$ cat config.mk
export PLATFORM = ihp-sg13g2
export DESIGN_NAME = sliscp_perm_ctrl
export DESIGN_NICKNAME = d
export VERILOG_FILES = /design/src/rtl/sliscp_perm_ctrl.sv
export SDC_FILE = /design/constraint.sdc
export NUM_CORES = 1
export LEC_CHECK = 0
export ABC_CLOCK_PERIOD_IN_PS = 1400
export BUFFER_PORTS_ARGS = -buffer_cell sg13g2_buf_2
export CORE_MARGIN = 18
export CORE_UTILIZATION = 31
export CTS_CLUSTER_DIAMETER = 30
export DETAILED_ROUTE_END_ITERATION = 6
export PLACE_DENSITY = 0.68
export SYNTH_ARGS = -nofsm -noshare
export SYNTH_HDL_FRONTEND = slang
export SYNTH_SLANG_ARGS = --single-unit
export TNS_END_PERCENT = 30
$ cat constraint.sdc
create_clock -name clk -period 1.4 [get_ports clk]
set_clock_uncertainty 0.1 [all_clocks]
set_input_delay 0.28 -clock clk [delete_from_list [all_inputs] [get_ports clk]]
set_output_delay 0.28 -clock clk [all_outputs]
set_load 0.02 [all_outputs]
$ cat src/rtl/sliscp_perm_ctrl.sv
// Purpose : iterative sLiSCP-light-192 controller; owns the state register, sequences STEPS steps.
// Latency : load accepted at cycle 0, out_valid at cycle STEPS*R+1 with R-cycle steps (145 for R=8).
// Backpres: out_state held in DONE until out_ready; in_ready only in IDLE, one cycle after out_ready.
//
// Ports:
//   clk, rst                    rising-edge clock, synchronous active-high reset
//   in_valid/in_ready/in_state  load request; state {s0,s1,s2,s3}, s0 in MSBs
//   out_valid/out_ready/out_state  permuted state handshake (out_state is the state register)
//   busy                        high while steps are running
//   step_sin/step_sout          state to / from the single-step datapath
//   step_en/step_done           datapath round-counter enable / end-of-step strobe
//   rc0,rc1,sc0,sc1             round and step constants for the current step index
module sliscp_perm_ctrl #(
    parameter int WIDTH        = 48,
    parameter int STEPS        = 18,
    parameter int G_ASYNC_RSTN = 0
) (
    input  logic                 clk,
    input  logic                 rst,
    input  logic                 in_valid,
    output logic                 in_ready,
    input  logic [4*WIDTH-1:0]   in_state,
    output logic                 out_valid,
    input  logic                 out_ready,
    output logic [4*WIDTH-1:0]   out_state,
    output logic                 busy,
    output logic [4*WIDTH-1:0]   step_sin,
    input  logic [4*WIDTH-1:0]   step_sout,
    output logic                 step_en,
    input  logic                 step_done,
    output logic [7:0]           rc0,
    output logic [7:0]           rc1,
    output logic [7:0]           sc0,
    output logic [7:0]           sc1
);

    localparam int CW = (STEPS > 1) ? $clog2(STEPS) : 1;
    localparam logic [CW-1:0] LAST_STEP = CW'(STEPS - 1);

    // The constant ROM holds 18 entries; the async-reset flag only matters to the
    // step datapath, which sits outside this block.
    if (STEPS < 1 || STEPS > 18 || (G_ASYNC_RSTN != 0 && G_ASYNC_RSTN != 1)) begin : g_bad_param
        $error("sliscp_perm_ctrl: unsupported parameter set");
    end

    typedef enum logic [1:0] {
        IDLE = 2'd0,
        RUN  = 2'd1,
        DONE = 2'd2
    } fsm_t;

    fsm_t                fsm_q, fsm_d;
    logic [4*WIDTH-1:0]  st_q, st_d;
    logic [CW-1:0]       ctr_q, ctr_d;
    logic [CW-1:0]       rom_idx;
    logic [31:0]         rom_word;

    always_ff @(posedge clk) begin
        if (rst) begin
            fsm_q <= IDLE;
            st_q  <= '0;
            ctr_q <= '0;
        end else begin
            fsm_q <= fsm_d;
            st_q  <= st_d;
            ctr_q <= ctr_d;
        end
    end

    always_comb begin
        fsm_d = fsm_q;
        st_d  = st_q;
        ctr_d = ctr_q;
        unique case (fsm_q)
            IDLE: begin
                if (in_valid) begin
                    st_d  = in_state;
                    ctr_d = '0;
                    fsm_d = RUN;
                end
            end
            RUN: begin
                // Only RUN consumes step_done; a strobe in IDLE/DONE never touches st.
                if (step_done) begin
                    st_d = step_sout;
                    if (ctr_q == LAST_STEP) begin
                        fsm_d = DONE;
                    end else begin
                        ctr_d = ctr_q + 1'b1;
                    end
                end
            end
            DONE: begin
                if (out_ready) begin
                    fsm_d = IDLE;
                end
            end
            default: fsm_d = IDLE;
        endcase
    end

    // All handshake outputs decode the registered state only, so there is no
    // combinational path from in_valid or out_ready to any output.
    assign in_ready  = (fsm_q == IDLE);
    assign out_valid = (fsm_q == DONE);
    assign busy      = (fsm_q == RUN);
    assign step_en   = (fsm_q == RUN);
    assign step_sin  = st_q;
    assign out_state = st_q;

    // ctr parks at the last index in DONE; force entry 0 outside RUN.
    assign rom_idx = (fsm_q == RUN) ? ctr_q : '0;

    // Entry = {rc0, rc1, sc0, sc1} for the step index.
    always_comb begin
        rom_word = '0;
        case (int'(rom_idx))
            0:       rom_word = 32'h07_27_08_29;
            1:       rom_word = 32'h04_34_0c_1d;
            2:       rom_word = 32'h06_2e_0a_33;
            3:       rom_word = 32'h25_19_2f_2a;
            4:       rom_word = 32'h17_35_38_1f;
            5:       rom_word = 32'h1c_0f_24_10;
            6:       rom_word = 32'h12_08_36_18;
            7:       rom_word = 32'h3b_0c_0d_14;
            8:       rom_word = 32'h26_0a_2b_1e;
            9:       rom_word = 32'h15_2f_3e_31;
            10:      rom_word = 32'h3f_38_01_09;
            11:      rom_word = 32'h20_24_21_2d;
            12:      rom_word = 32'h30_36_11_1b;
            13:      rom_word = 32'h28_0d_39_16;
            14:      rom_word = 32'h3c_2b_05_3d;
            15:      rom_word = 32'h22_3e_27_03;
            16:      rom_word = 32'h13_01_34_02;
            17:      rom_word = 32'h1a_21_2e_23;
            default: rom_word = '0;
        endcase
    end

    assign rc0 = rom_word[31:24];
    assign rc1 = rom_word[23:16];
    assign sc0 = rom_word[15:8];
    assign sc1 = rom_word[7:0];

endmodule

# [Word-level counts from Yosys, hierarchy flattened]
# Memory sizes are Yosys's and may differ from the RTL's.
# Cells that the tools add are included.
[totals] register_bits=199 mem_bits_ro=768 inputBits=389 out_inout_bits=420 elab_cells=31 mem_count=1
[mem_list] name="(no name shown)" words=32 width=24 rd=1 rd_ports_with_merged_regs=0 write_ports=0 line="117" source="case (int'(rom_idx))"
[classes] n_addsub=1 n_eq_ne=8 muxes=13 n_reduce_logical=5
[ops] operator="$mux 192" count=2
[ops] operator="$pmux 192 s2" count=1
[ops] operator="$mux 5" count=4
[ops] operator="$pmux 5 s2" count=1
[ops] operator="$mux 2" count=4
[ops] operator="$reduce_and 4->1" count=2
[ops] operator="$ne 2x1->1 const B" count=3
[ops] operator="$pmux 2 s3" count=1
[ops] operator="$add 5x1->5 const B" count=1
[ops] operator="$eq 5x5->1 const B" count=1
[ops] operator="$ne 2x2->1 const B" count=2
[ops] operator="$reduce_and 3->1" count=1
[ops] operator="$eq 2x1->1 const B" count=1
[ops] operator="$eq 2x2->1 const B" count=1
[ops] operator="$logic_not 2->1" count=1
[ops] operator="$reduce_bool 2->1" count=1

# [Depth between registers and ports, before layout]
# Gate-level depths: netlist (run 1).
[depth] word_depth=4 mapped_depth=8

# [Worst setup path before layout (run 1)]
# No wires, ideal clock.
[synth_timing] kind="register to output" start="reg fsm_q[1]" end="out sc0[0]" t_arrival_ns=1.030 t_required_ns=1.020 path_slack_ns=-0.010 path_stages_with_launch=9 cell_sequence="dfrbpq_1 > buf_8 > nand2b_1 > buf_4 > inv_2 > buf_4 > nand2_2 > nor2_1 > buf_1"
[synth_via] elab_chain_cells=3
[synth_lines] item="start: declaration" line="52" source="fsm_t fsm_q, fsm_d;"
[synth_lines] item="start signal: assignment" line="64" source="fsm_q <= fsm_d;"
[synth_lines] item="$eq 2x1->1"
[synth_lines] item="via busy" line="26" source="output logic busy,"
[synth_lines] item="$mux 5" line="112" source="assign rom_idx = (fsm_q == RUN) ? ctr_q : '0;"
[synth_lines] item="$mem_v2 32x24"
[synth_lines] item="end: declaration" line="33" source="output logic [7:0] sc0,"
# The timed path passes the listed nets, and every way through them passes these cells.

# [Final worst setup path (run 1)]
[layout_timing] start="reg ctr_q[3]" end="reg fsm_q[1]"
[layout_via] elab_chain_cells=3
[layout_lines] item="start: declaration" line="54" source="logic [CW-1:0] ctr_q, ctr_d;"
[layout_lines] item="start signal: assignment" line="66" source="ctr_q <= ctr_d;"
[layout_lines] item="$eq 5x5->1" line="86" source="if (ctr_q == LAST_STEP) begin"
[layout_lines] item="$ne 2x1->1 (no source line)"
[layout_lines] item="$reduce_and 4->1 (no source line)"
# No other way between the ends.
# A chain may end at the register's enable or synchronous reset.

==> summary.md, run 1 <==
| Metric | Value |
|---|---|
| Number of global-route vias before repair | `13,700` |
| Crit path buffers/inverters | `11` |
| Max Cap Viol | `0` |
| Cell variety after synth | `37` |
| Failing checks | `fanout limit, setup timing` |
| Metal3 WL | `37,900 um` |
| Final hold violation count | `0` |
| Die Span Y | `318 um` |
| Worst-path cell with the longest stage delay | `dfrbpq_2` |
| Share of cells above drive strength 1 | `54.1%` |
| Area of the multi-input gates | `11,300 um2` |
| Hpwl dp | `65,300 um` |
| Leakage power | `3020 nW` |
| Vias per cell | `5.17` |
| Worst min-delay path class | `primary input to register` |
| Core area | `78,700 um2` |
| Tmin final | `1.67 ns` |
| Top_reg_cell synth | `dfrbpq_1` |
| Critical hold path startpoint | `out_ready` |
| # setup viols final | `26` |
| Starting Density | `31.3%` |
| Well Taps | `0` |
| Routability cong. | `0.692` |
| Status | `complete, but fails checks` |
| CP delay by family, top | `buffers and inverters` |
| First-pass GRT wire length | `109,000 um` |
| Crit path kind | `register to register` |
| Initial antenna violation count | `0` |
| Post-Syn Instances | `1,436` |
| Worst EP arrival | `1.75 ns` |
| Metal4 Wirelength | `1780 um` |
| Final Worst Setup Slack | `-0.273 ns` |
| H-Tree Depth | `5` |
| Post-synthesis cell area | `24,600 um2` |
| Die width | `318 um` |
| DP Cell Count | `2,339` |
| Pin count of the biggest net entering global routing | `17` |
| Initial drt markers | `628` |
| Via count | `12,500` |
| Worst hold margin | `0.101 ns` |
| Worst skew pair latency | `0.30 ns` |
| Yosys top cell by area | `dfrbpq_1` |
| Seq/Total Area, Yosys | `39.6%` |
| Critical Path Start | `ctr_q[3]` |
| Worst reg2reg path startpoint | `ctr_q[3]` |
| Clk root buf | `buf_16` |
| Fill cell count | `4,619` |
| Post-route DRC | `0` |
| Remaining antenna violation count | `0` |
| Worst rel slew slack | `89.4%` |
| Drt total wl | `76,900 um` |
| Synth top area share | `39.6%` |
| Mean Syn Cell Area | `17.2 um2` |
| Bufs on Longest Clock Path | `3` |
| Top cells by count, synth | `273 x nor2_1, 229 x buf_1, 199 x dfrbpq_1` |
| Peak VDD IR | `12.3 mV` |
| Final cell count without fillers | `2,427` |
| Total track usage | `9.59%` |
| Die area | `101,000 um2` |
| Pwr dens | `561 nW/um2` |
| Register bit count reported by yosys | `199` |
| Clock Pin Slew Worst Setup and Hold Paths | `0.02 ns` |
| CP peak stage delay | `0.24 ns` |
| Clk sink count | `199` |
| Wire per inst | `31.7 um` |
| Grt total ovfl | `0` |
| Top cells by area, synth | `dfrbpq_1 40%, mux2_1 14%, nor3_2 12%` |
| Final period util | `120%` |
| Ant diodes | `0` |
| CTS Buf Count | `49` |
| Initial DRT Pass Iterations | `5` |
| Required @ worst endpoint | `1.48 ns` |
| Fmax | `598 MHz` |
| Seq. cell area | `9760 um2` |
| IO Pins | `809` |
| Fin. max-slew vios | `0` |
| Final nets | `2,811` |
| CP endpoint kind | `register` |
| Crit-path max FO | `7` |
| Most common cell on crit path | `buf_1` |
| IO buf count | `800` |
| Element type at the critical path start | `register` |
| CTS tree | `done` |
| Cells along the critical path | `buf_1, nand2b_2, buf_1, buf_1, buf_1, buf_1, buf_1, buf_1, buf_1, buf_1, buf_1, buf_1, or4_1, a21oi_2` |
| Max-fanout violation count | `1` |
| RSZ-0062 raised after global routing | `yes` |
| Metal2 WL | `37,200 um` |
| FP Rows | `74` |
| Worst Tran Pin Value | `0.266 ns` |
| Synth warn | `1` |
| Area Growth Syn to Fin | `42.4%` |
| Most numerous cell in the Yosys netlist | `nor2_1` |
==> repair_timing <==
item,in CTS,in global routing
setup buffers,25,7
gates cloned,0,0
endpoints found under the setup margin,37,46
gates resized for setup,43,22
hold buffers,0,0
pin swaps,21,13
==> flip-flops by register name (all words and copies together), names as in the netlist <==
signal,count
out_state,192
ctr_q,5
fsm_q,2
==> worst reg2reg max path: cells and delay by family (launching register included) <==
kind,cells,stage delay (ns)
AOI/OAI and AO/OA,1,0.06
buffers and inverters,11,0.80
and+or+nand+nor,2,0.32
DFF,1,0.24
==> placed cells by master (no fill, tap or decap), types with 10 or more instances in the layout <==
master / netlist / routed
dfrbpq_1: 199 / 194
a21oi_1: 15 / 12
buf_4: 27 / 30
nor3_1: 18 / 18
nor3_2: 181 / 181
buf_16: 20 / 53
o21ai_1: 22 / 22
buf_2: 14 / 840
buf_1: 229 / 124
nor2_1: 273 / 269
buf_8: 22 / 44
nand2_1: 15 / 11
mux2_1: 193 / 193
nor2_2: 131 / 135
tiehi: 1 / 199
inv_1: 3 / 10
==> report_power, final <==
group | switching [mW] | total, mW | internal [mW]
Sequential | 0.377 | 8.70 | 8.33
Clock | 2.07 | 7.15 | 5.08
Combinational | 2.03 | 3.82 | 1.78
==> final timing paths <==
check	to	slack, ns	depth (start not counted)
max	fsm_q[1]	-0.27	14
min	fsm_q[1]	0.10	3
max reg2reg	fsm_q[1]	-0.27	14
min reg2reg	out_state[152]	0.23	2
==> cell families after synthesis <==
kind of cell | count (synthesis) | share of synthesized area [%]
buffers and inverters | 317 | 14.8
xor gates and xnor gates | 2 | 0.118
other | 2 | 0.0589
DFF | 199 | 39.6
and+or+nand+nor | 664 | 28.8
muxes | 193 | 14.2
AOI/OAI and AO/OA | 59 | 2.49
==> routing by layer <==
metal	up-vias	track usage, %	part of all wire, %
Metal1	6489	-	-
Metal2	5809	21.4	48
Metal3	236	17.1	49
Metal4	10	0.227	2.3
Metal5	-	0	0.022
==> cell type report <==
| class | count | area share, % |
|---|---|---|
| tie | 207 | 4.28 |
| clock buffer | 49 | 6.34 |
| clock inverter | 7 | 0.109 |
| sequential | 199 | 27.8 |
| timing repair buffer | 1042 | 29.0 |
| multi-input combinational | 918 | 32.3 |
| inverter | 5 | 0.119 |
==> stage by stage <==
step | setup slack (ns) | util [%] | setup TNS [ns] | power, mW | cell area [um2]
after floorplan | 0.0670 | - | 0 | 11.1 | 26100
after global placement | 0.0288 | 40.9 | 0 | 12.5 | 32200
after detailed placement | -0.0816 | 41.0 | -0.868 | 12.5 | 32200
after CTS | -0.259 | 44.3 | -5.23 | 19.8 | 34900
after global routing | -0.368 | 44.6 | -7.81 | 20.4 | 35100
final | -0.273 | 44.6 | -4.94 | 19.7 | 35100
Power figures use the tool's default switching activity.
==> run 2, diff against run 1 <==
==> constraint.sdc (replaced) <==
create_clock -name clk -period 1.4 [get_ports clk]
set_clock_uncertainty 0.1 [all_clocks]
set_input_delay 0.14 -clock clk [delete_from_list [all_inputs] [get_ports clk]]
set_output_delay 0.14 -clock clk [all_outputs]
set_load 0.02 [all_outputs]
==> summary.md, run 2 (synthesis gave the netlist of run 1 again) <==
| Metric | Value |
|---|---|
| Status | `complete, but fails checks` |
| Failing checks | `fanout limit, setup timing` |
| Tmin final | `1.51 ns` |
| Initial drt markers | `1,198` |
| Drt total wl | `95,200 um` |
| Remaining antenna violation count | `0` |
| Post-route cell area | `41,200 um2` |
| IO buf count | `800` |
| Worst skew pair latency | `0.31 ns` |
| Routability cong. | `0.714` |
| CTS Buf Count | `49` |
| Pwr dens | `498 nW/um2` |
| Peak VDD IR | `38.3 mV` |
| Metal2 WL | `47,600 um` |
| Metal2 track demand over resource | `24.3%` |
| Via count | `15,400` |
| GR Util Metal3 | `18.0%` |
| Final period util | `108%` |
| Number of global-route vias before repair | `14,900` |
| Total track usage | `10.5%` |
| Place WS | `-0.133 ns` |
| First-pass GRT wire length | `120,000 um` |
| Comb pwr share | `22.5%` |
| Max reg flops | `192` |
| Ant diodes | `0` |
| Vias per cell | `5.51` |
| Die Span Y | `318 um` |
| Max-fanout violation count | `1` |
| Worst rel slew slack | `90.0%` |
| IO Pins | `809` |
| Commonest cells after routing, fill and taps aside | `837 x buf_2, 370 x dlygate4sd3_1, 254 x nor2_1` |
| Sequential fraction of design power | `42.5%` |
| Initial DRT Pass Iterations | `4` |
| Post-route DRC | `0` |
| Metal4 Wirelength | `5610 um` |
| Share of cells above drive strength 1 | `48.1%` |
| Die area | `101,000 um2` |
| Final hold violation count | `0` |
| Final Util | `52.4%` |
| Fill cell count | `3,978` |
| Switching Share | `23.3%` |
| Core area | `78,700 um2` |
| # setup viols final | `20` |
| Crit-path max FO | `6` |
| Crit path kind | `register to output port` |
| Power consumption | `20.5 mW` |
| Commonest non-fill, non-tap cell in the layout | `buf_2` |
| Fin. max-slew vios | `0` |
| Worst EP arrival | `1.27 ns` |
| H-Tree Depth | `5` |
| Worst-path cell with the longest stage delay | `dfrbpq_2` |
| CP endpoint kind | `output port` |
| Die width | `318 um` |
| Required @ worst endpoint | `1.16 ns` |
| Hpwl dp | `64,600 um` |
| Element type at the critical path start | `register` |
| CTS tree | `done` |
| Net Sw Power | `4.79 mW` |
| Final Worst Setup Slack | `-0.109 ns` |
| Bufs on Longest Clock Path | `3` |
| Clock Power Share | `35.0%` |
| Most common cell on crit path | `buf_8` |
| Leakage power | `2820 nW` |
| Pin count of the biggest net entering global routing | `17` |
| Cell internal pwr | `15.7 mW` |
| Starting Density | `31.3%` |
| Most Used Layer, Global Route | `Metal2` |
| Clk root buf | `buf_16` |
| Placed cell area | `31,900 um2` |
| Clock Pin Slew Worst Setup and Hold Paths | `0.02 ns` |
| Cells along the critical path | `buf_8, buf_8, nand3_1, nor2_2, nor4_2, o21ai_1, buf_2` |
| Worst min-delay path class | `primary input to register` |
| FP Rows | `74` |
| RSZ-0062 raised after global routing | `yes` |
| Metal3 WL | `41,900 um` |
| Reg2Reg Setup Slack | `0.04 ns` |
| Max Cap Viol | `0` |
| Grt total ovfl | `0` |
| Final nets | `3,175` |
| Area Growth Syn to Fin | `67.4%` |
| Initial antenna violation count | `0` |
| Worst hold margin | `0.0678 ns` |
| Fmax | `663 MHz` |
| Wire per inst | `34.1 um` |
| Worst Tran Pin Value | `0.250 ns` |
| Well Taps | `0` |
| Metal4 GRT Util | `0.277%` |
| Clk sink count | `199` |
| CP peak stage delay | `0.20 ns` |
==> run 2: cell types whose count changed in the layout (fill, tap and decap cells not counted), moves of 2 or more <==
cell           delta
dlygate4sd3_1   +370
buf_2             -3
nand2b_2          +2
a21oi_2           +4
buf_1            -12
buf_16            -2
nand2b_1          -2
nor2_1           -15
buf_4             +3
nor2_2           +15
a21oi_1           -4
buf_8             +8
==> run 2: layout make-up <==
| cell class | count | area, um2 | area share (%) |
|---|---|---|---|
| sequential | 199 | 9760 | 23.7 |
| clock buffer | 49 | 2220 | 5.39 |
| clock inverter | 7 | 38.1 | 0.0924 |
| multi-input combinational | 918 | 11400 | 27.7 |
| tie | 207 | 1500 | 3.64 |
| timing repair buffer | 1406 | 16200 | 39.4 |
| inverter | 5 | 43.5 | 0.106 |
==> run 2: worst paths after layout <==
path / from / to / cells past startpoint
min reg2reg: out_state[169] / out_state[169] / 2
max reg2reg: fsm_q[1] / out_state[61] / 8
min: step_sout[33] / out_state[33] / 4
max: ctr_q[2] / rc1[0] / 7
==> run 2: power by group through the flow <==
stage                     logic, mW  registers, mW  clock network (mW)
after floorplan                2.24           8.86                   0
after global placement         3.66           8.73                   0
after detailed placement       3.69           8.75                   0
after CTS                      4.15           8.70                7.24
after global routing           4.87           8.76                7.55
final                          4.62           8.72                7.19
==> run 2: critical path, delay by kind of cell, from the launching register on <==
kind | cells | cell delay [ns]
AND/OR/NAND/NOR | 3 | 0.35
buffers and inverters | 3 | 0.30
AO/OA/AOI/OAI | 1 | 0.10
flip-flops | 1 | 0.20
==> run 2: routing by layer <==
| metal | part of all wire, % | vias up |
|---|---|---|
| Metal1 | - | 7226 |
| Metal2 | 50 | 7440 |
| Metal4 | 5.9 | 10 |
| Metal5 | 0.072 | - |
| Metal3 | 44 | 705 |
==> run 2: through the flow <==
stage	instances	TNS, ns
after floorplan	1641	0
after global placement	2328	0
after detailed placement	2331	-2.18
after CTS	2636	-1.84
after global routing	2791	-5.61
final	2791	-1.05
==> run 2: timing repair <==
action / CTS / global route
hold endpoints to repair: 132 / 90
endpoints found under the setup margin: 62 / 162
setup buffers: 23 / 13
hold buffers: 226 / 144
gates cloned: 0 / 0
resized for setup: 75 / 62
pin swaps: 21 / 23
==> run 3, diff against run 2 <==
- RECOVER_POWER: default -> 50
==> summary.md, run 3 (synthesis gave the netlist of run 1 again) <==
| Metric | Value |
|---|---|
| Cells along the critical path | `buf_8, buf_8, nor2b_2, buf_1, a22oi_1, o21ai_1, buf_2` |
| Crit path buffers/inverters | `4` |
| Switching Share | `23.4%` |
| Bufs on Longest Clock Path | `3` |
| Cell internal pwr | `15.6 mW` |
| Wire per inst | `34.1 um` |
| Remaining antenna violation count | `0` |
| Metal2 WL | `47,100 um` |
| Status | `complete, but fails checks` |
| Placed cell area | `31,900 um2` |
| Net Sw Power | `4.78 mW` |
| First-pass GRT wire length | `120,000 um` |
| CP peak stage delay | `0.20 ns` |
| Initial antenna violation count | `0` |
| Via count | `15,400` |
| CTS Buf Count | `49` |
| CTS tree | `done` |
| RSZ-0062 raised after global routing | `yes` |
| Hpwl dp | `64,600 um` |
| Required @ worst endpoint | `1.16 ns` |
| Crit path kind | `register to output port` |
| Number of global-route vias before repair | `14,900` |
| Tmin final | `1.51 ns` |
| Well Taps | `0` |
| Clk sink count | `199` |
| Ant diodes | `0` |
| Worst rel slew slack | `90.0%` |
| Commonest non-fill, non-tap cell in the layout | `buf_2` |
| Final hold violation count | `0` |
| Max reg flops | `192` |
| Core area | `78,700 um2` |
| Metal4 Wirelength | `6020 um` |
| Crit-path max FO | `6` |
| Failing checks | `fanout limit, setup timing` |
| Peak VDD IR | `38.3 mV` |
| Max Cap Viol | `0` |
| Post-route cell area | `40,700 um2` |
| FP Rows | `74` |
| Die Span Y | `318 um` |
| Pin count of the biggest net entering global routing | `17` |
| Max-fanout violation count | `1` |
| Grt total ovfl | `0` |
| Commonest cells after routing, fill and taps aside | `552 x buf_2, 397 x buf_1, 370 x dlygate4sd3_1` |
| Final cell count without fillers | `2,791` |
| Final period util | `108%` |
| Routability cong. | `0.714` |
| Comb pwr share | `22.0%` |
| CP delay by family, top | `buffers and inverters` |
| Initial drt markers | `1,130` |
| Initial DRT Pass Iterations | `4` |
| Metal3 WL | `42,000 um` |
| Clock Power Share | `35.3%` |
| Total track usage | `10.5%` |
| CP endpoint kind | `output port` |
| Clk root buf | `buf_16` |
| Fmax | `663 MHz` |
| Post-route DRC | `0` |
| Drt total wl | `95,100 um` |
| Worst-path cell with the longest stage delay | `dfrbpq_2` |
| Die area | `101,000 um2` |
| Final Util | `51.8%` |
| IO buf count | `800` |
| Setup TNS | `-1.01 ns` |
| Starting Density | `31.3%` |
| Die width | `318 um` |
| Area Growth Syn to Fin | `65.3%` |
| Most common cell on crit path | `buf_8` |
| H-Tree Depth | `5` |
| Pwr dens | `500 nW/um2` |
| Fin. max-slew vios | `0` |
| Power consumption | `20.4 mW` |
| Final nets | `3,175` |
| Vias per cell | `5.51` |
| Sequential fraction of design power | `42.8%` |
| Worst skew pair latency | `0.31 ns` |
| Element type at the critical path start | `register` |
| # setup viols final | `23` |
| Clock Pin Slew Worst Setup and Hold Paths | `0.02 ns` |
| Leakage power | `2810 nW` |
| DP Cell Count | `2,331` |
| IO Pins | `809` |
| Worst min-delay path class | `primary input to register` |
| Share of cells above drive strength 1 | `37.9%` |
| Worst EP arrival | `1.27 ns` |
| Worst Tran Pin Value | `0.250 ns` |
| Final Worst Setup Slack | `-0.107 ns` |
| Fill cell count | `4,198` |
[run 3: changes by cell type in the layout (fill, tap and decap cells not counted)]
cell and change:
buf_1 +285, buf_2 -285
[run 3: path summary, 6_finish.rpt]
kind / from / end / slack, ns / cells past startpoint
setup / recovery: ctr_q[2] / sc0[4] / -0.11 / 7
hold / removal: step_sout[33] / out_state[33] / 0.07 / 4
setup reg to reg: fsm_q[1] / out_state[118] / 0.04 / 9
hold reg to reg: out_state[169] / out_state[169] / 0.23 / 2
[run 3: power by group through the flow]
| stage | sequential, mW | clock [mW] | combinational, mW |
|---|---|---|---|
| 6_report | 8.71 | 7.18 | 4.47 |
| 3_3_place_gp | 8.73 | 0 | 3.66 |
| 2_1_floorplan | 8.86 | 0 | 2.24 |
| 3_5_place_dp | 8.75 | 0 | 3.69 |
| 4_1_cts | 8.70 | 7.24 | 4.15 |
| 5_1_grt | 8.75 | 7.55 | 4.72 |
[run 3: repair_timing]
item / 4_1_cts / 5_1_grt
setup buffers: 23 / 13
pin swaps: 21 / 23
endpoints found under the setup margin: 62 / 162
resized for setup: 75 / 62
hold endpoints to repair: 132 / 90
hold buffers: 226 / 144
[run 3: through the flow]
stage	hold slack (ns)	worst slack, ns
6_report	0.0657	-0.107
5_1_grt	-0.00845	-0.300
4_1_cts	0.0000744	-0.115
3_5_place_dp	0.221	-0.133
3_3_place_gp	0.217	0.0872
2_1_floorplan	0.153	0.130
[run 3: routing by layer]
metal,GRT usage [%],up-vias,share of wire (%)
Metal4,0.277,6,6.3
Metal5,0,-,0.043
Metal1,-,7226,-
Metal3,18.0,725,44
Metal2,24.3,7429,49
[run 3: final cells by class]
cell class / count / area (um2) / area share, %
Timing Repair Buffer: 1406 / 15700 / 38.6
Multi-Input combinational cell: 918 / 11400 / 28.1
Sequential cell: 199 / 9760 / 24.0
Clock buffer: 49 / 2220 / 5.46
Tie cell: 207 / 1500 / 3.69
Inverter: 5 / 43.5 / 0.107
Clock inverter: 7 / 38.1 / 0.0936
[run 3: worst register-to-register path, stage delays in order (launching register included)]
cell      delay, ns
dfrbpq_1       0.18
nand2b_2       0.10
buf_4          0.09
buf_8          0.07
buf_4          0.13
buf_2          0.12
buf_4          0.14
mux2_1         0.18
nor2_1         0.09
nor3_2         0.05
